$ cat config.mk
export PLATFORM = asap7
export DESIGN_NAME = md_issue_ctrl_flat
export DESIGN_NICKNAME = d
export VERILOG_FILES = /design/src/rtl/md_pkg.sv /design/src/rtl/md_issue_ctrl_if.sv /design/src/rtl/md_decode.sv /design/src/rtl/md_issue_ctrl.sv /design/src/flat_wrapper.sv
export SDC_FILE = /design/constraint.sdc
export NUM_CORES = 1
export LEC_CHECK = 0
export ABC_AREA = 1
export BUFFER_PORTS_ARGS = -buffer_cell BUFx4_ASAP7_75t_R
export CELL_PAD_IN_SITES_DETAIL_PLACEMENT = 0
export CELL_PAD_IN_SITES_GLOBAL_PLACEMENT = 1
export CORE_MARGIN = 1.5
export CORE_UTILIZATION = 30
export CORNER = BC
export DETAILED_ROUTE_END_ITERATION = 8
export PLACE_DENSITY_LB_ADDON = 0.1
export SETUP_SLACK_MARGIN = 30.0
export SLEW_MARGIN = 10
export SYNTH_ARGS = -nofsm -noshare
export SYNTH_HDL_FRONTEND = slang
export SYNTH_SLANG_ARGS = --single-unit
export TNS_END_PERCENT = 1
$ cat constraint.sdc
# times in ps, capacitances in fF
create_clock -name clk -period 260 [get_ports clk]
set_clock_uncertainty 15 [all_clocks]
set_input_delay 26 -clock clk [delete_from_list [all_inputs] [get_ports clk]]
set_output_delay 26 -clock clk [all_outputs]
set_load 10 [all_outputs]
$ cat src/rtl/md_pkg.sv
// ============================================================================
// md_pkg : decode constants, md op encodings, FSM states, latency helper
// Rev 1.0 : initial release
// ============================================================================
`default_nettype none

package md_pkg;

   localparam logic [5:0] OPC_SPECIAL  = 6'b000000;
   localparam logic [5:0] OPC_SPECIAL2 = 6'b011100;

   localparam logic [5:0] FN_MULTU = 6'b011001;
   localparam logic [5:0] FN_MULT  = 6'b011000;
   localparam logic [5:0] FN_DIVU  = 6'b011011;
   localparam logic [5:0] FN_DIV   = 6'b011010;
   localparam logic [5:0] FN_MFHI  = 6'b010000;
   localparam logic [5:0] FN_MFLO  = 6'b010010;
   localparam logic [5:0] FN_MTHI  = 6'b010001;
   localparam logic [5:0] FN_MTLO  = 6'b010011;
   localparam logic [5:0] FN_MSUB  = 6'b000100;

   localparam logic [2:0] MD_MULTU = 3'd0;
   localparam logic [2:0] MD_MULT  = 3'd1;
   localparam logic [2:0] MD_DIVU  = 3'd2;
   localparam logic [2:0] MD_DIV   = 3'd3;
   localparam logic [2:0] MD_MSUB  = 3'd4;
   localparam logic [2:0] MD_NONE  = 3'd7;

   typedef enum logic [0:0] {
      ST_IDLE = 1'b0,
      ST_RUN  = 1'b1
   } md_state_e;

   function automatic logic md_is_div(input logic [2:0] op);
      return (op == MD_DIVU) || (op == MD_DIV);
   endfunction

   function automatic int unsigned md_latency(input logic [2:0]  op,
                                              input int unsigned mult_lat,
                                              input int unsigned div_lat);
      return md_is_div(op) ? div_lat : mult_lat;
   endfunction

endpackage

`default_nettype wire

$ cat src/rtl/md_issue_ctrl_if.sv
// ============================================================================
// md_issue_ctrl_if : pipeline-side bundle of the md issue/hazard controller
// Rev 1.0 : initial release
// ============================================================================
`default_nettype none

interface md_issue_ctrl_if;
   logic [31:0] ir_e;
   logic [31:0] ir_d;
   logic        div_zero_e;
   logic        md_start;
   logic [2:0]  md_op;
   logic        res_we;
   logic        hi_we;
   logic        lo_we;
   logic        busy;
   logic        stall_d;

   modport master (
      output ir_e, ir_d, div_zero_e,
      input  md_start, md_op, res_we, hi_we, lo_we, busy, stall_d
   );

   modport slave (
      input  ir_e, ir_d, div_zero_e,
      output md_start, md_op, res_we, hi_we, lo_we, busy, stall_d
   );
endinterface

`default_nettype wire

$ cat src/rtl/md_decode.sv
// ============================================================================
// md_decode : classifies an instruction word for the md unit and HI/LO access
// Rev 1.0 : initial release
// ============================================================================
`default_nettype none

module md_decode
   import md_pkg::*;
(
   input  wire logic [31:0] ir_i,
   output logic      [2:0]  md_op_o,
   output logic             is_hilo_use_o,
   output logic             is_mthi_o,
   output logic             is_mtlo_o
);

   logic [5:0] w_opc;
   logic [5:0] w_fn;
   logic       w_rd_hilo;
   logic       w_unused_fields;

   assign w_opc           = ir_i[31:26];
   assign w_fn            = ir_i[5:0];
   assign w_unused_fields = ^ir_i[25:6];

   always_comb begin
      md_op_o   = MD_NONE;
      w_rd_hilo = 1'b0;
      is_mthi_o = 1'b0;
      is_mtlo_o = 1'b0;
      if (w_opc == OPC_SPECIAL) begin
         case (w_fn)
            FN_MULTU:         md_op_o   = MD_MULTU;
            FN_MULT:          md_op_o   = MD_MULT;
            FN_DIVU:          md_op_o   = MD_DIVU;
            FN_DIV:           md_op_o   = MD_DIV;
            FN_MFHI, FN_MFLO: w_rd_hilo = 1'b1;
            FN_MTHI:          is_mthi_o = 1'b1;
            FN_MTLO:          is_mtlo_o = 1'b1;
            default:          ;
         endcase
      end else if ((w_opc == OPC_SPECIAL2) && (w_fn == FN_MSUB)) begin
         md_op_o = MD_MSUB;
      end
   end

   assign is_hilo_use_o = (md_op_o != MD_NONE) | w_rd_hilo | is_mthi_o | is_mtlo_o;

endmodule

`default_nettype wire

$ cat src/rtl/md_issue_ctrl.sv
// ============================================================================
// md_issue_ctrl : issues md ops, times their latency, drives HI/LO writes
//                 and stalls D-stage HI/LO users while the unit is busy
// Rev 1.0 : initial release
// ============================================================================
`default_nettype none

module md_issue_ctrl #(
   parameter int unsigned MULT_LAT = 5,
   parameter int unsigned DIV_LAT  = 10,
   parameter int unsigned CNT_W    = 4
) (
   input  wire logic        clk,
   input  wire logic        rst,
   md_issue_ctrl_if.slave   md
);
   import md_pkg::*;

   md_state_e        state_q, state_d;
   logic [CNT_W-1:0] cnt_q, cnt_d;
   logic [2:0]       op_q, op_d;
   logic             dz_q, dz_d;

   logic [2:0]       w_e_op;
   logic             w_e_mthi, w_e_mtlo, w_e_use;
   logic [2:0]       w_d_op;
   logic             w_d_mthi, w_d_mtlo, w_d_use;
   logic             w_unused_dec;

   logic             w_start, w_res_we, w_hi_we, w_lo_we, w_busy;
   logic [2:0]       w_md_op;

   md_decode u_dec_e (
      .ir_i          (md.ir_e),
      .md_op_o       (w_e_op),
      .is_hilo_use_o (w_e_use),
      .is_mthi_o     (w_e_mthi),
      .is_mtlo_o     (w_e_mtlo)
   );

   md_decode u_dec_d (
      .ir_i          (md.ir_d),
      .md_op_o       (w_d_op),
      .is_hilo_use_o (w_d_use),
      .is_mthi_o     (w_d_mthi),
      .is_mtlo_o     (w_d_mtlo)
   );

   assign w_unused_dec = ^{w_e_use, w_d_op, w_d_mthi, w_d_mtlo};

   always_ff @(posedge clk) begin
      if (!rst) begin
         state_q <= ST_IDLE;
         cnt_q   <= '0;
         op_q    <= MD_NONE;
         dz_q    <= 1'b0;
      end else begin
         state_q <= state_d;
         cnt_q   <= cnt_d;
         op_q    <= op_d;
         dz_q    <= dz_d;
      end
   end

   // Outputs are forced quiet while rst is low so a held reset never issues.
   always_comb begin
      state_d  = state_q;
      cnt_d    = cnt_q;
      op_d     = op_q;
      dz_d     = dz_q;
      w_start  = 1'b0;
      w_md_op  = MD_NONE;
      w_res_we = 1'b0;
      w_hi_we  = 1'b0;
      w_lo_we  = 1'b0;
      if (rst) begin
         case (state_q)
            ST_IDLE: begin
               w_md_op = w_e_op;
               w_hi_we = w_e_mthi;
               w_lo_we = w_e_mtlo;
               if (w_e_op != MD_NONE) begin
                  w_start = 1'b1;
                  state_d = ST_RUN;
                  op_d    = w_e_op;
                  cnt_d   = CNT_W'(md_latency(w_e_op, MULT_LAT, DIV_LAT));
                  dz_d    = md_is_div(w_e_op) & md.div_zero_e;
               end
            end
            ST_RUN: begin
               w_md_op = op_q;
               cnt_d   = cnt_q - CNT_W'(1);
               if (cnt_q == CNT_W'(1)) begin
                  w_res_we = !dz_q;
                  state_d  = ST_IDLE;
               end
            end
            default: state_d = ST_IDLE;
         endcase
      end
   end

   assign w_busy = w_start | (rst & (state_q == ST_RUN));

   assign md.md_start = w_start;
   assign md.md_op    = w_md_op;
   assign md.res_we   = w_res_we;
   assign md.hi_we    = w_hi_we;
   assign md.lo_we    = w_lo_we;
   assign md.busy     = w_busy;
   assign md.stall_d  = w_busy & w_d_use;

endmodule

`default_nettype wire
$ cat src/flat_wrapper.sv
// flat-port wrapper written by rule: the top's interface ports become plain ports
module md_issue_ctrl_flat import md_pkg::*;
#(
   parameter int unsigned MULT_LAT = 5,
   parameter int unsigned DIV_LAT  = 10,
   parameter int unsigned CNT_W    = 4
)
  (clk, rst, md_ir_e, md_ir_d, md_div_zero_e, md_md_start, md_md_op, md_res_we, md_hi_we, md_lo_we, md_busy, md_stall_d);
  md_issue_ctrl_if md_i ();
  input  wire logic clk;
  input  wire logic rst;
  input wire logic [$bits(md_i.ir_e)-1:0] md_ir_e;
  input wire logic [$bits(md_i.ir_d)-1:0] md_ir_d;
  input wire logic [$bits(md_i.div_zero_e)-1:0] md_div_zero_e;
  output wire logic [$bits(md_i.md_start)-1:0] md_md_start;
  output wire logic [$bits(md_i.md_op)-1:0] md_md_op;
  output wire logic [$bits(md_i.res_we)-1:0] md_res_we;
  output wire logic [$bits(md_i.hi_we)-1:0] md_hi_we;
  output wire logic [$bits(md_i.lo_we)-1:0] md_lo_we;
  output wire logic [$bits(md_i.busy)-1:0] md_busy;
  output wire logic [$bits(md_i.stall_d)-1:0] md_stall_d;
  assign md_i.ir_e = md_ir_e;
  assign md_i.ir_d = md_ir_d;
  assign md_i.div_zero_e = md_div_zero_e;
  assign md_md_start = md_i.md_start;
  assign md_md_op = md_i.md_op;
  assign md_res_we = md_i.res_we;
  assign md_hi_we = md_i.hi_we;
  assign md_lo_we = md_i.lo_we;
  assign md_busy = md_i.busy;
  assign md_stall_d = md_i.stall_d;
  md_issue_ctrl #(.MULT_LAT(MULT_LAT), .DIV_LAT(DIV_LAT), .CNT_W(CNT_W)) u_core (.clk(clk), .rst(rst), .md(md_i));
endmodule
==> flow_summary.ini, run 1 <==
[sta]
hold_viol = 0
period_share = 0.837
slew-limit-headroom = 0.871
finalSetupTns_ps = 0
tightest_slew_ps = 41.3
setup_viol_count_final = 0
fmax_mhz = 4600
post-route-min-period_ps = 218
rsz0062_at_grt = no
slew_violations = 0

[clocking]
ctsHoldBuffers = 0
clock_sinks = 9
cts_made_buffers = 3
cts_tree = done
cts_max_path_buffers = 2
h-tree-depth = 1
clkLatencyLatePin_ps = 29
ctsResizeCount = 0
post_cts.repair.setup_buffers = 0
cts_root_buf = BUFx2
path_clk_slew_ps = 13

[setup_path]
worst-path-buf-inv = 4
endpoint_kind = output port
required_ps = 219
slowest_delay_ps = 27
crit_fanout = 5
reg2reg_from = u_core.state_q
crit_path_frequent_cell = NOR2x2
worstPathCellList = BUFx4 > INVx2 > NOR2x2 > NAND3x2 > NOR2x2 > NOR2x2 > NAND2x1 > INVx1 > NOR3x1 > BUFx4
setup.worst_path.start_class = input port
reg2reg_slack_ps = 103
cp.arrival_ps = 177
timing_worst_setup_path_type = input port to output port
path_delay_family = simple AND/OR/NAND/NOR gates
reg2reg_to = u_core.cnt_q[3]
cp_slowest_cell = BUFx4
worstRegToRegCells = 6

[floorplan]
dieWidth_um = 9.27
die-area_um2 = 86.0
boundaryPins = 76
rows = 22
start_util = 0.320
core-area_um2 = 36.9
dieHeight_um = 9.27

[routing]
via_count = 914
drtPass1Iterations = 2
drtAntennaViolNets = 0
vias_per_cell = 5.05
drc = 0
drtIter0Drc = 14
drt-total-wl_um = 251
wire_per_inst_um = 1.39

[min_path]
holdPathStages = 3
min_from = rst
whs_endpoint = u_core.dz_q
hp-class = input port to register

[final_layout]
post-route-util = 0.458
area_growth_pct = 43.1
drive_gt1_frac = 0.482
n_antenna_cell = 0
nNetsFinal = 205

[global_route]
use_m2 = 0.0812
grt_max_degree = 11
track_usage = 0.0393
busiest_layer = M2
overflow = 0
grt_pass1_wl_um = 437
grtUsagem3 = 0.0734
grt_pass1_vias = 970
grtUsagem4 = 0.0192

[synthesis]
yosysWarnings = 1
yosys_register_bits = 9
netlist_area_um2 = 11.8
ys_seq_area_frac = 0.222
synthCells = 99
synth_fp_nets = 166
synth.distinct_cells = 23
avgSynthCellArea_um2 = 0.119

[run_status]
status = finished, final reports clean

[place]
dp_hpwl_um = 230
gp_congestion = 0.497
io_buffers = 35

[pwr]
p_per_area_nw_per_um2 = 7350
irDropWorstVdd_uv = 2220
power_leakage_nw = 11.5

[flow_run]
maxCapViolations = 0
per-stage QoR:
step           setup slack (ps)  cell area (um2)  std cells  hold WS (ps)  total power, mW
2_1_floorplan              52.8             11.8         99          18.8           0.0690
3_3_place_gp               41.7             16.6        177          20.4           0.0870
3_5_place_dp               41.5             16.6        177          20.0           0.0871
4_1_cts                    41.2             16.9        181          9.42            0.125
5_1_grt                    35.5             16.9        181          8.82            0.128
6_report                   42.4             16.9        181          9.13            0.124
cells in the final DEF (no fill, tap or decap), drive strengths merged:
master	synthesis	final
NAND3	6	6
AO21	4	4
AND3	3	3
NOR3	2	2
OR2	1	1
INV	17	17
OAI21	3	3
XNOR2	1	1
AOI21	5	5
OA21	3	3
AND2	9	9
OR4	3	3
NAND2	6	6
OAI22	2	2
NOR2	16	16
BUF	2	40
DFFHQN	9	9
AOI22	3	3
AND4	4	4
final cells by class:
| cell class | count | area, um2 |
|---|---|---|
| well taps | 44 | 1.28 |
| inverters | 17 | 0.758 |
| flip-flops and latches | 9 | 2.62 |
| repair buffers | 36 | 3.66 |
| multi-input cells | 71 | 8.28 |
| clock buffers | 4 | 0.292 |
| fillers | 218 | 20.0 |
synth_stat cells:
cell / instances / share of area
AND2x2: 9 / 0.067
AND3x1: 3 / 0.022
AND4x1: 4 / 0.035
AO21x1: 3 / 0.022
AO21x2: 1 / 0.0086
AOI21x1: 5 / 0.049
AOI22x1: 3 / 0.037
BUFx2: 2 / 0.012
DFFHQNx1: 9 / 0.22
INVx1: 16 / 0.059
INVx2: 1 / 0.0049
NAND2x1: 6 / 0.044
NAND3x1: 4 / 0.054
NAND3x2: 2 / 0.049
NOR2x1: 8 / 0.059
NOR2x2: 8 / 0.099
NOR3x1: 2 / 0.027
OA21x2: 3 / 0.026
OAI21x1: 3 / 0.030
OAI22x1: 2 / 0.025
OR2x2: 1 / 0.0074
OR4x1: 3 / 0.026
XNOR2x2: 1 / 0.014
worst reg2reg max path, stage by stage, from the launching register on:
cell      delay (ps)
DFFHQNx1          39
BUFx3             21
AND2x2            19
NAND2x1           14
INVx1             17
NOR2x1            13
AOI21x1            9
power by group:
| part | total (mW) | internal, mW | switching (mW) |
|---|---|---|---|
| clock network | 0.0391 | 0.0203 | 0.0187 |
| logic | 0.0324 | 0.0178 | 0.0146 |
| registers | 0.0527 | 0.0524 | 0.000252 |
cells by family (layout without fill, tap and decap cells):
kind of cell | after synthesis | after routing | share of synthesized area
flip-flops | 9 | 9 | 0.222
AO/OA/AOI/OAI | 20 | 20 | 0.198
XOR/XNOR | 1 | 1 | 0.0136
buffers and inverters | 19 | 57 | 0.0765
AND/OR/NAND/NOR | 50 | 50 | 0.490
metal layers:
layer	share of wire	routed length, um
M4	0.064	16
M6	0	0
M5	0.072	18
M7	0	0
M3	0.45	112
M2	0.41	103
sequential cells by signal, summed over array words and instances (netlist names):
name,cells
u_core.state_q,1
u_core.cnt_q,4
u_core.dz_q,1
u_core.op_q,3
worst max-delay path by stage:
| stage | startpoint | end | slack, ps | cells past startpoint |
|---|---|---|---|---|
| after floorplan | u_core.state_q | md_md_op[0] | 53 | 5 |
| after global placement | md_ir_e[28] | md_stall_d | 42 | 9 |
| after detailed placement | md_ir_e[28] | md_stall_d | 42 | 9 |
| after CTS | md_ir_e[28] | md_stall_d | 41 | 9 |
| after global routing | md_ir_e[4] | md_stall_d | 35 | 10 |
| final | md_ir_e[4] | md_stall_d | 42 | 10 |
No activity file was read; power rests on OpenSTA's default activity.
==> inputs of run 2 (changes only) <==
--- a/config.mk
+++ b/config.mk
@@ -10,7 +10,7 @@
 export CELL_PAD_IN_SITES_DETAIL_PLACEMENT = 0
 export CELL_PAD_IN_SITES_GLOBAL_PLACEMENT = 1
 export CORE_MARGIN = 1.5
-export CORE_UTILIZATION = 30
+export CORE_UTILIZATION = 28
 export CORNER = BC
 export DETAILED_ROUTE_END_ITERATION = 8
 export PLACE_DENSITY_LB_ADDON = 0.1
==> constraint.sdc (replaced) <==
# times in ps, capacitances in fF
create_clock -name clk -period 220 [get_ports clk]
set_clock_uncertainty 15 [all_clocks]
set_input_delay 22 -clock clk [delete_from_list [all_inputs] [get_ports clk]]
set_output_delay 22 -clock clk [all_outputs]
set_load 10 [all_outputs]
==> run 2 against run 1 <==
Die area grew 4.8%. Core utilization rose by 1.1 points. Critical path depth fell by 6. Setup slack lost 9.9 ps. Critical endpoint is now md_lo_we.
==> flow_summary.ini, run 2 (synthesis results as in run 1) <==
[run_status]
status = finished, final reports clean

[clocking]
cts_root_buf = BUFx2
clock_sinks = 9
cts_made_buffers = 3
h-tree-depth = 1
clkLatencyLatePin_ps = 28
cts_max_path_buffers = 2
ctsHoldBuffers = 0
cts_tree = done
path_clk_slew_ps = 13

[setup_path]
crit_fanout = 6
timing_worst_setup_path_type = register to output port
setup.worst_path.start_class = register
endpoint_kind = output port
required_ps = 183
cp.arrival_ps = 151

[final_layout]
post-route-util = 0.470
top_regs = u_core.cnt_q: 4 flops, u_core.op_q: 3 flops
stdcell_area_um2 = 18.9
mostFrequentLayoutCell = BUFx4
final_cell_mix = BUFx4, BUFx3, INVx1, NOR2x2
regMostFlops = u_core.cnt_q
largest_reg_flops = 4
finalNonFillerCells = 199
nNetsFinal = 221
drive_gt1_frac = 0.582
n_antenna_cell = 0
area_growth_pct = 60.0

[sta]
tightest_slew_ps = 46.1
finalSetupTns_ps = 0
post-route-min-period_ps = 188
slew-limit-headroom = 0.856
rsz0062_at_grt = yes
slew_violations = 0
period_share = 0.852
fmax_mhz = 5330
hold_viol = 0
setup_viol_count_final = 0

[global_route]
overflow = 0
grt_pass1_vias = 1024
grt_max_degree = 11
track_usage = 0.0397
grt_pass1_wl_um = 462

[place]
dp_hpwl_um = 246
dp.cells = 180
dpl_cell_area_um2 = 16.8
gp_congestion = 0.475
io_buffers = 35

[floorplan]
dieHeight_um = 9.49
dieWidth_um = 9.49
die-area_um2 = 90.1
core-area_um2 = 40.2
rows = 23
start_util = 0.293
boundaryPins = 76

[routing]
drc = 0
via_count = 985
wl_m2_um = 111
vias_per_cell = 4.95
drtAntennaViolNets = 0
wire_per_inst_um = 1.40
wl_m3_um = 123
top_layer = M5
wl_m4_um = 18
drt-total-wl_um = 279
drtIter0Drc = 5
drtPass1Iterations = 2

[pwr]
power_leakage_nw = 14.5
p_per_area_nw_per_um2 = 7910
power_uw = 149
irDropWorstVdd_uv = 2320

[min_path]
hp-class = input port to register

[flow_run]
maxCapViolations = 0
==> run 2: cell count changes in the layout (fill, tap and decap cells not counted), moves of 4 or more <==
cell and delta:
BUFx3 +15, BUFx4 -8, BUFx6f +5, BUFx4f +4, INVx1 -4, INVx2 +4
==> run 2: area by class of cell <==
class	instances	area, um2
multi-input combinational	71	8.46
clock buffer	4	0.292
inverter	17	0.816
sequential	9	2.64
timing repair buffer	52	5.35
fill	227	21.3
tap	46	1.34
==> run 2: per-stage QoR <==
| step | hold slack [ps] | setup WS [ps] |
|---|---|---|
| floorplan | 18.3 | 24.3 |
| global placement | 19.6 | 12.5 |
| detailed placement | 19.8 | 12.7 |
| CTS | 5.59 | 26.6 |
| global route | 6.48 | 28.2 |
| finish | 6.37 | 32.5 |
==> run 2: power by group <==
part	switching (mW)	total (mW)	internal (mW)	leakage (nW)
logic	0.0185	0.0414	0.0228	12.9
registers	0.000218	0.0622	0.0620	1.41
clock network	0.0218	0.0459	0.0240	0.174
==> run 2: timing repair <==
action	CTS	global route
pin swaps	2	7
setup buffers	6	9
resized for setup	8	13
setup endpoints to repair	8	6
==> run 2: layer usage <==
| layer | GRT usage | vias up |
|---|---|---|
| M7 | 0 | - |
| M6 | 0 | 0 |
| M5 | 0.0236 | 0 |
| M4 | 0.0196 | 22 |
| M3 | 0.0702 | 48 |
| M2 | 0.0825 | 481 |
| M1 | - | 434 |
==> run 2: worst paths after layout <==
check	from	to	slack, ps	depth (start not counted)
max	u_core.state_q	md_lo_we	32	4
min	md_ir_e[0]	u_core.op_q[0]	6	3
max reg2reg	u_core.state_q	u_core.cnt_q[3]	62	6
min reg2reg	u_core.dz_q	u_core.dz_q	20	1
==> run 2: worst max-delay path: stages (launching register included) <==
cell and delay (ps):
DFFHQNx1 44, BUFx6f 18, AND2x2 17, AND4x1 25, BUFx6f 17
==> inputs of run 3 (changes only) <==
--- a/config.mk
+++ b/config.mk
@@ -14,8 +14,9 @@
 export CORNER = BC
 export DETAILED_ROUTE_END_ITERATION = 8
 export PLACE_DENSITY_LB_ADDON = 0.1
+export RECOVER_POWER = 25
 export SETUP_SLACK_MARGIN = 30.0
-export SLEW_MARGIN = 10
+export SLEW_MARGIN = 40
 export SYNTH_ARGS = -nofsm -noshare
 export SYNTH_HDL_FRONTEND = slang
 export SYNTH_SLANG_ARGS = --single-unit
==> run 3 against run 2 <==
First-iteration DRC count is the same. Non-clock buffer count did not move. Design area down 0.46%. Critical path depth rose by 4. Via count is 0.10% lower. Register-to-register slack is essentially flat. Hold slack did not move. Core utilization is 0.22 points lower. Sequential share of layout area is 0.065 points higher. Cell count unchanged.
==> flow_summary.ini, run 3 (synthesis results as in run 1) <==
[run_status]
status = finished, final reports clean

[setup_path]
crit_fanout = 5
setup.worst_path.start_class = input port
timing_worst_setup_path_type = input port to output port
endpoint_kind = output port
cp_slowest_cell = NOR2x1
crit_path_frequent_cell = NOR2x2
slowest_delay_ps = 20
worstPathCellList = BUFx4 > NOR2x2 > NAND3x1 > NOR2x2 > NOR2x2 > NOR2x1 > AOI22x1 > BUFx6f
cp.arrival_ps = 156
required_ps = 183

[sta]
period_share = 0.875
tightest_slew_ps = 46.1
slew_violations = 0
fmax_mhz = 5190
hold_viol = 0
finalSetupTns_ps = 0
post-route-min-period_ps = 193
setup_viol_count_final = 0
rsz0062_at_grt = yes
slew-limit-headroom = 0.856

[routing]
drtIter0Drc = 5
vias_per_cell = 4.94
drtAntennaViolNets = 0
drt-total-wl_um = 279
wl_m2_um = 111
wl_m4_um = 18
drtPass1Iterations = 2
wire_per_inst_um = 1.40
via_count = 984
wl_m3_um = 123
drc = 0

[global_route]
grt_max_degree = 11
grt_pass1_wl_um = 462
use_m2 = 0.0825
grt_pass1_vias = 1024
grtUsagem4 = 0.0196
overflow = 0
busiest_layer = M2
grtUsagem3 = 0.0702
track_usage = 0.0397

[pwr]
power_leakage_nw = 14.4
power_uw = 149
irDropWorstVdd_uv = 2320
p_per_area_nw_per_um2 = 7940

[final_layout]
regMostFlops = u_core.cnt_q
area_growth_pct = 59.3
top_regs = u_core.cnt_q: 4 flops, u_core.op_q: 3 flops
mostFrequentLayoutCell = BUFx4
multi_input_area_um2 = 8.40
largest_reg_flops = 4
nNetsFinal = 221
n_antenna_cell = 0
drive_gt1_frac = 0.575
seq_area_um2 = 2.64
stdcell_area_um2 = 18.8
n_fill_cell = 230
final_cell_mix = BUFx4, BUFx3, INVx1

[clocking]
ctsHoldBuffers = 0
cts_max_path_buffers = 2
h-tree-depth = 1
cts_root_buf = BUFx2
cts_made_buffers = 3
path_clk_slew_ps = 13
cts_tree = done
clkLatencyLatePin_ps = 28
clock_sinks = 9

[flow_run]
maxCapViolations = 0

[floorplan]
rows = 23
start_util = 0.293
core-area_um2 = 40.2
boundaryPins = 76
dieHeight_um = 9.49
die-area_um2 = 90.1
dieWidth_um = 9.49

[place]
gp_congestion = 0.475
io_buffers = 35
dpl_cell_area_um2 = 16.8
dp_hpwl_um = 246

[min_path]
hp-class = input port to register
-- run 3: cell count changes in the layout (fill, tap and decap cells not counted) --
| cell | before | now |
|---|---|---|
| BUFx2 | 4 | 6 |
| BUFx3 | 16 | 14 |
| NOR2x1 | 7 | 8 |
| NOR2x2 | 9 | 8 |
-- run 3: worst paths after layout --
check,start,to,slack (ps),cells after the start
max,md_ir_e[3],md_md_op[0],27,8
min,md_ir_e[0],u_core.op_q[0],6,3
max reg2reg,u_core.state_q,u_core.cnt_q[3],62,6
min reg2reg,u_core.dz_q,u_core.dz_q,20,1
-- run 3: critical path: cells and delay by family --
family | cells | cell delay [ps]
buf+inv | 2 | 37
simple gates | 5 | 75
compound gates | 1 | 18
-- run 3: metrics by stage --
stage          setup WS [ps]  hold slack [ps]  cells  utilization
2_1_floorplan           24.3             18.3     99            -
3_3_place_gp            12.5             19.6    180        0.417
3_5_place_dp            12.7             19.8    180        0.417
4_1_cts                 26.6             5.59    190        0.443
5_1_grt                 21.0             6.48    199        0.467
6_report                27.4             6.37    199        0.467
-- run 3: cell type report --
class / count / share of cell area
inverter: 17 / 0.0434
clock buffer: 4 / 0.0155
tap: 46 / 0.0713
timing repair buffer: 52 / 0.283
sequential: 9 / 0.140
multi-input combinational: 71 / 0.447
-- run 3: per-layer routing --
metal / up-vias / part of all wire
M1: 434 / -
M2: 480 / 0.40
M3: 48 / 0.44
M4: 22 / 0.065
M5: 0 / 0.090
M6: 0 / 0
M7: - / 0
-- run 3: repair_timing --
item	in CTS	in global routing
pin swaps	2	7
gates cloned	0	0
resized for setup	8	13
endpoints found under the hold margin	0	0
endpoints found under the setup margin	8	6
setup buffers	6	9
-- run 3: where the power goes --
part | leakage, nW | internal (mW) | switching, mW
registers | 1.41 | 0.0620 | 0.000218
clock network | 0.174 | 0.0240 | 0.0218
logic | 12.8 | 0.0228 | 0.0184
total | 14.4 | 0.109 | 0.0404
